--- config.mk ---
export PLATFORM = ihp-sg13g2
export DESIGN_NAME = debounce_fsm
export DESIGN_NICKNAME = d
export VERILOG_FILES = /design/src/rtl/debounce_pkg.sv /design/src/rtl/sync_2ff.sv /design/src/rtl/debounce_fsm.sv
export SDC_FILE = /design/constraint.sdc
export NUM_CORES = 1
export LEC_CHECK = 0
export ABC_AREA = 0
export BUFFER_PORTS_ARGS = -buffer_cell sg13g2_buf_2
export CORE_MARGIN = 30
export CORE_UTILIZATION = 55
export DETAILED_ROUTE_END_ITERATION = 10
export HOLD_SLACK_MARGIN = 0.06
export PLACE_DENSITY = 0.74
export SETUP_SLACK_MARGIN = 0.15
export SLEW_MARGIN = 20
export SYNTH_ARGS = -nofsm -noshare
export SYNTH_HDL_FRONTEND = slang
export SYNTH_SLANG_ARGS = --single-unit
--- constraint.sdc ---
create_clock -name clk -period 1.9 [get_ports clk]
set_clock_uncertainty 0.2 [all_clocks]
set_input_delay 0.095 -clock clk [delete_from_list [all_inputs] [get_ports clk]]
set_output_delay 0.095 -clock clk [all_outputs]
set_load 0.01 [all_outputs]
--- src/rtl/debounce_pkg.sv ---
// Shared types for the debouncer: FSM state encoding and reset state.
package debounce_pkg;

    // Two stable states (ZERO, ONE) and two qualifying states (WAIT1, WAIT0).
    typedef enum logic [1:0] {
        ZERO  = 2'd0,
        WAIT1 = 2'd1,
        ONE   = 2'd2,
        WAIT0 = 2'd3
    } db_state_t;

    localparam db_state_t DB_RESET_STATE = ZERO;

endpackage

--- src/rtl/sync_2ff.sv ---
// Two-flop synchronizer for an asynchronous single-bit input.
// Both flops clear on synchronous active-high reset.
module sync_2ff (
    input  logic clk,
    input  logic reset,
    input  logic d,
    output logic q
);

    logic meta_q;
    logic sync_q;

    // Shift the raw input through two flops to settle metastability.
    always_ff @(posedge clk) begin
        if (reset) begin
            meta_q <= 1'b0;
            sync_q <= 1'b0;
        end else begin
            meta_q <= d;
            sync_q <= meta_q;
        end
    end

    assign q = sync_q;

endmodule

--- src/rtl/debounce_fsm.sv ---
// Switch debouncer: four-state Moore FSM with a down-counting stability timer.
// A level change is accepted only after the new value has been sampled for
// 2^CNT_W + 1 consecutive cycles; any bounce back restarts qualification.
// Build option: define DEBOUNCE_SYNC_EN to put a 2-flop synchronizer in front
// of the FSM (adds 2 cycles of latency) for asynchronous board inputs.
module debounce_fsm
    import debounce_pkg::*;
#(
    parameter int unsigned CNT_W = 20
) (
    input  logic clk,
    input  logic reset,
    input  logic sw,
    output logic db_level
);

    localparam logic [CNT_W-1:0] CntMax = '1;

    logic             sw_s;
    db_state_t        state_q, state_d;
    logic [CNT_W-1:0] cnt_q, cnt_d;

`ifdef DEBOUNCE_SYNC_EN
    sync_2ff u_sync (
        .clk   (clk),
        .reset (reset),
        .d     (sw),
        .q     (sw_s)
    );
`else
    assign sw_s = sw;
`endif

    // State and stability counter registers.
    always_ff @(posedge clk) begin
        if (reset) begin
            state_q <= DB_RESET_STATE;
            cnt_q   <= '0;
        end else begin
            state_q <= state_d;
            cnt_q   <= cnt_d;
        end
    end

    // Next-state and counter update; the counter is reloaded on every
    // qualifying edge, so it is never decremented past zero.
    always_comb begin
        state_d = state_q;
        cnt_d   = cnt_q;
        case (state_q)
            ZERO: begin
                if (sw_s) begin
                    state_d = WAIT1;
                    cnt_d   = CntMax;
                end
            end
            WAIT1: begin
                if (!sw_s) begin
                    state_d = ZERO;
                end else if (cnt_q == '0) begin
                    state_d = ONE;
                end else begin
                    cnt_d = cnt_q - CNT_W'(1);
                end
            end
            ONE: begin
                if (!sw_s) begin
                    state_d = WAIT0;
                    cnt_d   = CntMax;
                end
            end
            WAIT0: begin
                if (sw_s) begin
                    state_d = ONE;
                end else if (cnt_q == '0) begin
                    state_d = ZERO;
                end else begin
                    cnt_d = cnt_q - CNT_W'(1);
                end
            end
            default: begin
                state_d = ZERO;
            end
        endcase
    end

    // Output decoded from the state register only, never from sw.
    assign db_level = (state_q == ONE) || (state_q == WAIT0);

endmodule

==> impl_metrics.py, run 1 <==
metrics = {
    "critical_path": {
        "cp_max_fo": 6,
        "crit_path_start_kind": "register",
        "rr_endpoint": "cnt_q[18]",
        "worstSetupStartpoint": "cnt_q[1]",
        "critical_path_class": "reg2reg",
        "required_ps": 1800,
        "r2r_setup_slack_ps": 320,
        "critical-path-slowest-cell": "or4_1",
        "critical_path_depth_in_cells": 6,
        "worst_setup_path_endpoint": "cnt_q[18]",
        "cp.buffers_inverters": 1,
        "cp_slowest_stage_delay_ps": 250,
        "cp-end-kind": "register",
        "cpLargestDelayFamily": "simple AND/OR/NAND/NOR gates",
        "crit-reg2reg-launch": "cnt_q[1]",
        "critical_path.cell_chain": "nor4_2 -> buf_1 -> nand2_1 -> or4_1 -> a221oi_1 -> nor2_1",
        "worst-r2r-cell-count": 6,
        "critPathArrivalTime_ps": 1480,
    },
    "timing": {
        "fin_setup_tns_ps": 0,
        "worst_slew_margin_rel_pct": 85.8,
        "hold_viol_final": 0,
        "post-route-period-util_pct": 83.3,
        "finalSetupViolCount": 0,
        "fin_crit_ps": 1580,
        "drv_slew": 0,
        "fmax_ghz": 0.631,
        "timing.hold.ws_ps": 137,
        "worst_slew_pin_tran_ps": 356,
        "pins_over_their_fanout_limit": 0,
        "rsz_0062_raised_after_global_routing": "false",
    },
    "layout": {
        "final_cells": 191,
        "finish.net_count": 194,
        "antenna_cells_inserted": 0,
        "finalInstanceArea_um2": 2670,
        "mostFrequentLayoutCells": "dfrbpq_1 (22), tiehi (22), inv_1 (20)",
        "area_delta_synth_final_pct": 12.0,
        "drive_gt1_share_pct": 5.76,
    },
    "clock_network": {
        "cts_tree": "done",
        "number_of_gates_given_a_new_drive_strength_after_cts": 0,
        "post_cts_hold_buffer_count": 2,
        "numCtsBuffers": 5,
        "htree_num_levels": 2,
        "clock_latency_ps": 220,
        "cts-root-buf": "buf_2",
        "max-clock-path-buffers": 2,
        "cts_setup_buffers": 0,
        "cts.sink_count": 22,
        "cts.clk_slew.worst_paths_ps": 70,
    },
    "routing": {
        "viasPerCell": 6.41,
        "initial_drc_count": 73,
        "firstDrtPassIters": 4,
        "wire_per_inst_um": 20.9,
        "ant_nets": 0,
        "vias": 1225,
        "drc_errors": 0,
        "routed_wirelength_mm": 3.99,
    },
    "placed_design": {
        "gp_routability_congestion": 0.463,
        "post_dp_area_um2": 2580,
        "placement.io_buffers": 3,
        "dp.cells": 182,
        "dp.final_hpwl_mm": 3.03,
    },
    "logic_synthesis": {
        "yosys_warnings": 1,
        "netlist_cell_types": 25,
        "synth_top_area_share_pct": 45.2,
        "ys_seq_area_share_pct": 45.2,
        "synth_area_per_cell_um2": 15.6,
        "synthTopCellsByArea": "dfrbpq_1 (45%), a221oi_1 (7.9%), o21ai_1 (5.3%), inv_1 (4.1%), nand4_1 (4.1%)",
        "ys_ff_latch": 22,
        "synth_top_cell_by_area": "dfrbpq_1",
        "post_synth_instance_area_um2": 2380,
        "syn_inst": 153,
    },
    "floorplanning": {
        "floorplan.initialDensity_pct": 56.8,
        "die_w_um": 126,
        "core.rowCount": 17,
        "die_height_um": 126,
        "ios": 4,
        "tapcell.inserted": 0,
        "die-area_um2": 15800,
        "area_of_the_core_um2": 4190,
    },
    "global_routing": {
        "gr-total-overflow": 0,
        "antenna_found_initial": 0,
        "grt_pass1_vias": 1165,
        "grt_max_degree": 9,
        "global_route_wire_length_before_repair_mm": 6.47,
        "grt_use_total_pct": 3.60,
    },
    "run_status": {
        "outcome": "finished, final reports clean",
    },
    "power": {
        "total_leakage_power_nw": 105,
        "power_density_nw_per_um2": 360,
        "worst_ir_drop_vdd_mv": 3.86,
        "fin_total_pwr_mw": 0.961,
    },
    "job": {
        "cap_violations": 0,
    },
    "hold_path": {
        "min-delay-path-class": "reg2reg",
    },
}
==> synthesized netlist by cell type <==
cell,n
nand2b_1,4
nor4_2,3
tiehi,1
xnor2_1,1
buf_2,2
a221oi_1,13
buf_8,1
nor3_1,8
a21oi_1,8
dfrbpq_1,22
and3_1,2
mux2_1,4
nand4_1,9
nor2_1,11
and2_1,2
nor2b_1,2
a21o_1,2
o21ai_1,14
nand3_1,10
nand2_1,6
inv_1,18
or4_1,1
buf_1,5
and4_1,3
xor2_1,1
==> metal layers <==
metal	wire length [µm]	track usage, %	up-vias
Metal1	-	-	634
Metal2	2170	9.59	540
Metal3	1610	5.22	51
Metal4	218	0.117	0
Metal5	0	0	-
==> cell families after synthesis <==
group | Yosys count | share of synthesized area [%]
and+or+nand+nor | 61 | 25.4
buffers and inverters | 26 | 7.39
AOI/OAI and AO/OA | 37 | 17.4
xor gates and xnor gates | 2 | 1.22
other | 1 | 0.305
DFF | 22 | 45.2
muxes | 4 | 3.05
==> worst min-delay path by stage <==
stage | startpoint | end | cells past startpoint | slack (ps)
2_1_floorplan | reset | cnt_q[15] | 2 | 20
3_3_place_gp | reset | cnt_q[16] | 2 | 40
3_5_place_dp | reset | cnt_q[16] | 2 | 40
4_1_cts | cnt_q[9] | cnt_q[9] | 2 | 140
5_1_grt | cnt_q[9] | cnt_q[9] | 2 | 160
6_report | cnt_q[9] | cnt_q[9] | 2 | 140
==> cell type report <==
type | count | area, µm²
clock buffers | 5 | 45.4
clock inverters | 2 | 10.9
fillers | 216 | 1530
inverters | 18 | 98.0
multi-input cells | 104 | 1120
flip-flops and latches | 22 | 1080
tie cells | 22 | 160
repair buffers | 18 | 154
==> registers in the layout (all words and copies together), names as in the netlist <==
register	cells
cnt_q	20
state_q	2
==> stage by stage <==
stage	utilization, %	worst slack (ps)
2_1_floorplan	-	398
3_3_place_gp	61.5	374
3_5_place_dp	61.5	347
4_1_cts	63.6	323
5_1_grt	63.6	168
6_report	63.6	316
==> worst reg2reg max path: stages, from the launching register on <==
cell	delay [ps]
dfrbpq_1	240
nor4_2	210
buf_1	180
nand2_1	170
or4_1	250
a221oi_1	170
nor2_1	50
==> power by group <==
| part | switching [mW] | internal, mW |
|---|---|---|
| Clock | 0.106 | 0.0558 |
| Sequential | 0.0251 | 0.660 |
| Combinational | 0.0692 | 0.0445 |
(Power assumes the default switching activity.)
==> run 2: changes to the inputs <==
--- a/config.mk
+++ b/config.mk
@@ -11,7 +11,7 @@
 export CORE_UTILIZATION = 55
 export DETAILED_ROUTE_END_ITERATION = 10
 export HOLD_SLACK_MARGIN = 0.06
-export PLACE_DENSITY = 0.74
+export PLACE_DENSITY = 0.77
 export SETUP_SLACK_MARGIN = 0.15
 export SLEW_MARGIN = 20
 export SYNTH_ARGS = -nofsm -noshare
==> constraint.sdc (replaced) <==
create_clock -name clk -period 1.35 [get_ports clk]
set_clock_uncertainty 0.2 [all_clocks]
set_input_delay 0.0675 -clock clk [delete_from_list [all_inputs] [get_ports clk]]
set_output_delay 0.0675 -clock clk [all_outputs]
set_load 0.01 [all_outputs]
==> impl_metrics.py, run 2 (synthesized netlist as in run 1, its figures left out) <==
metrics = {
    "timing": {
        "fin_crit_ps": 1420,
        "timing.hold.ws_ps": 120,
        "pins_over_their_fanout_limit": 0,
        "drv_slew": 0,
        "fmax_ghz": 0.702,
        "rsz_0062_raised_after_global_routing": "true",
        "finalSetupViolCount": 22,
        "worst_slew_margin_rel_pct": 88.4,
        "worst_slew_pin_tran_ps": 291,
        "post-route-period-util_pct": 105,
        "hold_viol_final": 0,
        "final_critical_path_setup_slack_ps": -74.2,
    },
    "routing": {
        "wire_per_inst_um": 19.7,
        "vias": 1409,
        "drc_errors": 0,
        "firstDrtPassIters": 4,
        "viasPerCell": 6.13,
        "ant_nets": 0,
        "topRoutingLayerUsed": "Metal4",
        "routed-wl-metal3_mm": 1.79,
        "metal2_layer_wirelength_in_the_final_routing_mm": 2.32,
        "metal4_length_um": 414,
        "initial_drc_count": 111,
        "routed_wirelength_mm": 4.52,
    },
    "layout": {
        "top_register": "cnt_q",
        "drive_gt1_share_pct": 13.9,
        "area_delta_synth_final_pct": 27.6,
        "flip_flop_count_of_the_largest_register_after_layout": 20,
        "final_cells": 230,
        "finish.net_count": 232,
        "biggestRegsByFlops": "cnt_q x20, state_q x2",
        "most_common_cell_after_layout_fill_and_taps_aside": "buf_1",
        "antenna_cells_inserted": 0,
        "mostFrequentLayoutCells": "buf_1 (43), tiehi (22), inv_1 (20)",
        "finalInstanceArea_um2": 3040,
    },
    "floorplanning": {
        "die_w_um": 126,
        "ios": 4,
        "die-area_um2": 15800,
        "core.rowCount": 17,
        "die_height_um": 126,
        "floorplan.initialDensity_pct": 56.8,
        "tapcell.inserted": 0,
        "area_of_the_core_um2": 4190,
    },
    "clock_network": {
        "clock_latency_ps": 200,
        "cts-root-buf": "buf_2",
        "cts_tree": "done",
        "numCtsBuffers": 5,
        "cts.sink_count": 22,
        "cts.clk_slew.worst_paths_ps": 70,
        "max-clock-path-buffers": 2,
        "htree_num_levels": 2,
    },
    "run_status": {
        "outcome": "finished with violations",
        "violations": "setup timing",
    },
    "placed_design": {
        "place_worst_setup_slack_ps": -101,
        "dp.final_hpwl_mm": 3.39,
        "post_dp_area_um2": 2770,
        "dp.cells": 206,
        "placement.io_buffers": 3,
        "gp_routability_congestion": 0.473,
    },
    "global_routing": {
        "global_route_wire_length_before_repair_mm": 7.34,
        "antenna_found_initial": 0,
        "gr-total-overflow": 0,
        "grt_max_degree": 9,
        "grt_use_total_pct": 4.03,
        "grt_pass1_vias": 1300,
    },
    "power": {
        "share_seq_of_total_power_pct": 68.0,
        "worst_ir_drop_vdd_mv": 4.35,
        "fin_total_pwr_mw": 1.41,
        "clockPowerShare_pct": 15.7,
        "total_leakage_power_nw": 88.5,
        "sw_frac_of_total_pct": 20.6,
        "power_density_nw_per_um2": 463,
        "net-switching-power_mw": 0.290,
        "comb_power_share_pct": 16.3,
        "p_int_mw": 1.12,
    },
    "job": {
        "cap_violations": 0,
    },
    "critical_path": {
        "critical_path_class": "reg2reg",
        "critPathArrivalTime_ps": 1300,
        "required_ps": 1230,
        "cp-end-kind": "register",
        "cp_max_fo": 6,
        "crit_path_start_kind": "register",
        "r2r_setup_slack_ps": -70,
    },
    "hold_path": {
        "min-delay-path-class": "in2reg",
    },
}
run 2: per-layer routing:
metal,up-vias,GRT usage (%)
Metal1,712,-
Metal3,77,6.03
Metal4,0,0.176
Metal2,620,10.5
Metal5,-,0
run 2: path summary, 6_finish.rpt:
check,start,end,cells after the start
setup / recovery,cnt_q[0],cnt_q[11],7
hold / removal,sw,cnt_q[19],5
setup reg to reg,cnt_q[0],cnt_q[11],7
hold reg to reg,cnt_q[19],cnt_q[19],2
run 2: critical path, stage by stage, from the launching register on:
cell and delay (ps):
dfrbpq_2 200, nor4_2 180, buf_2 130, nand4_1 130, o21ai_1 150, buf_2 150
buf_1 90, a221oi_1 80
run 2: what timing repair did:
item / CTS / global route
pin swaps: 11 / 8
hold buffers: 2 / 0
endpoints found under the hold margin: 18 / 0
endpoints found under the setup margin: 22 / 22
resized for setup: 10 / 4
setup buffers: 11 / 3
run 2: cell type report:
| class | instances | area (µm²) |
|---|---|---|
| clock buffers | 6 | 52.6 |
| clock inverters | 2 | 10.9 |
| fillers | 194 | 1150 |
| inverters | 18 | 98.0 |
| multi-input cells | 104 | 1160 |
| flip-flops and latches | 22 | 1090 |
| tie cells | 22 | 160 |
| repair buffers | 56 | 475 |
run 2: per-stage QoR:
stage / utilization (%) / TNS, ps
after floorplan: - / -185
after global placement: 65.9 / -51.2
after detailed placement: 65.9 / -655
after CTS: 71.8 / -556
after global routing: 72.5 / -2480
final: 72.5 / -1030
run 2: power by group through the flow:
stage	logic [mW]	registers (mW)	clock network, mW
6_report	0.229	0.958	0.221
5_1_grt	0.252	0.960	0.252
4_1_cts	0.217	0.956	0.231
3_5_place_dp	0.192	0.970	0
3_3_place_gp	0.181	0.968	0
2_1_floorplan	0.125	0.971	0
==> run 3: changes to the inputs <==
==> constraint.sdc (replaced) <==
create_clock -name clk -period 1.27 [get_ports clk]
set_clock_uncertainty 0.2 [all_clocks]
set_input_delay 0.0635 -clock clk [delete_from_list [all_inputs] [get_ports clk]]
set_output_delay 0.0635 -clock clk [all_outputs]
set_load 0.01 [all_outputs]
==> impl_metrics.py, run 3 (synthesized netlist as in run 1, its figures left out) <==
metrics = {
    "run_status": {
        "outcome": "finished with violations",
        "violations": "setup timing",
    },
    "power": {
        "clockPowerShare_pct": 15.9,
        "sw_frac_of_total_pct": 20.7,
        "total_leakage_power_nw": 84.9,
        "power_density_nw_per_um2": 487,
        "net-switching-power_mw": 0.313,
        "p_int_mw": 1.20,
        "worst_ir_drop_vdd_mv": 6.99,
        "comb_power_share_pct": 16.9,
        "fin_total_pwr_mw": 1.51,
        "share_seq_of_total_power_pct": 67.2,
    },
    "timing": {
        "post-route-period-util_pct": 112,
        "worst_slew_pin_tran_ps": 220,
        "fin_setup_tns_ps": -2460,
        "hold_viol_final": 0,
        "final_critical_path_setup_slack_ps": -157,
        "fmax_ghz": 0.701,
        "fin_crit_ps": 1430,
        "rsz_0062_raised_after_global_routing": "true",
        "finalSetupViolCount": 22,
        "drv_slew": 0,
        "worst_slew_margin_rel_pct": 91.2,
        "pins_over_their_fanout_limit": 0,
    },
    "routing": {
        "viasPerCell": 5.88,
        "drc_errors": 0,
        "ant_nets": 0,
        "initial_drc_count": 52,
        "firstDrtPassIters": 4,
        "vias": 1377,
        "routed_wirelength_mm": 4.42,
        "wire_per_inst_um": 18.9,
    },
    "floorplanning": {
        "tapcell.inserted": 0,
        "core.rowCount": 17,
        "die_w_um": 126,
        "die_height_um": 126,
        "ios": 4,
        "floorplan.initialDensity_pct": 56.8,
        "area_of_the_core_um2": 4190,
        "die-area_um2": 15800,
    },
    "clock_network": {
        "cts.clk_slew.worst_paths_ps": 60,
        "max-clock-path-buffers": 2,
        "htree_num_levels": 2,
        "cts-root-buf": "buf_2",
        "cts.sink_count": 22,
        "cts_tree": "done",
        "clock_latency_ps": 200,
        "numCtsBuffers": 5,
    },
    "job": {
        "cap_violations": 0,
    },
    "hold_path": {
        "min-delay-path-class": "in2reg",
    },
    "layout": {
        "multi_input_area_um2": 1170,
        "final_core_utilization_pct": 74.0,
        "top_register": "cnt_q",
        "flip_flop_count_of_the_largest_register_after_layout": 20,
        "finalInstanceArea_um2": 3110,
        "antenna_cells_inserted": 0,
        "drive_gt1_share_pct": 14.5,
        "most_common_cell_after_layout_fill_and_taps_aside": "buf_1",
        "final.fill_count": 192,
        "finish.net_count": 236,
        "area_delta_synth_final_pct": 30.4,
        "biggestRegsByFlops": "cnt_q x20, state_q x2",
        "mostFrequentLayoutCells": "buf_1 (46), tiehi (22), inv_1 (20)",
        "sequential_cell_area_um2": 1080,
    },
    "critical_path": {
        "cp_max_fo": 5,
        "required_ps": 1130,
        "critPathArrivalTime_ps": 1290,
        "critical_path_class": "reg2reg",
        "cp-end-kind": "register",
        "critical-path-slowest-cell": "and4_2",
        "crit_path_start_kind": "register",
        "cp_slowest_stage_delay_ps": 270,
        "critical_path.cell_chain": "nor4_2 -> and4_2 -> nand3_1 -> mux2_1 -> a221oi_1",
    },
    "placed_design": {
        "post_dp_area_um2": 2830,
        "gp_routability_congestion": 0.473,
        "place_worst_setup_slack_ps": -150,
        "placement.io_buffers": 3,
        "dp.final_hpwl_mm": 3.35,
    },
    "global_routing": {
        "gr-total-overflow": 0,
        "grt_pass1_vias": 1315,
        "antenna_found_initial": 0,
        "grt_use_total_pct": 3.89,
        "grt_max_degree": 9,
        "global_route_wire_length_before_repair_mm": 7.08,
    },
}
==> run 3: final cells by class <==
| type | instances | area share, % |
|---|---|---|
| inverter | 18 | 3.15 |
| tie | 22 | 5.14 |
| clock buffer | 6 | 1.69 |
| multi-input combinational | 104 | 37.6 |
| sequential | 22 | 34.9 |
| clock inverter | 2 | 0.350 |
| timing repair buffer | 60 | 17.2 |
==> run 3: repair_timing <==
| action | in CTS | in global routing |
|---|---|---|
| hold buffers | 2 | 0 |
| cloned | 0 | 0 |
| setup endpoints to repair | 22 | 22 |
| resized for setup | 9 | 12 |
| setup buffers | 6 | 3 |
| pin swaps | 10 | 14 |
| hold endpoints to repair | 15 | 0 |
==> run 3: power by group through the flow <==
stage	Sequential, mW	Combinational, mW	Clock (mW)
6_report	1.02	0.256	0.240
5_1_grt	1.02	0.282	0.273
4_1_cts	1.01	0.229	0.250
3_5_place_dp	1.03	0.209	0
3_3_place_gp	1.03	0.201	0
2_1_floorplan	1.03	0.133	0
==> run 3: path summary, 6_finish.rpt <==
kind	to	startpoint	slack, ps	depth (start not counted)
min	cnt_q[19]	sw	130	5
min reg2reg	cnt_q[19]	cnt_q[19]	130	2
max reg2reg	cnt_q[13]	cnt_q[9]	-160	5
max	cnt_q[13]	cnt_q[9]	-160	5
==> run 3: layer usage <==
metal	part of all wire [%]	vias up	routed length, µm	track usage [%]
Metal5	0	-	0	0
Metal4	4.7	0	209	0
Metal3	40	41	1780	5.74
Metal1	-	714	-	-
Metal2	55	622	2440	10.4
==> run 3: per-stage QoR <==
stage          hold WS, ps  cells
2_1_floorplan        -15.4    174
6_report               130    234
3_3_place_gp          55.2    215
5_1_grt                143    234
3_5_place_dp          68.6    215
4_1_cts                111    231
==> run 3: critical path, delay by kind of cell, from the launching register on <==
family / cells / cell delay [ps]
flip-flops: 1 / 200
AO/OA/AOI/OAI: 1 / 120
multiplexers: 1 / 150
AND/OR/NAND/NOR: 3 / 620
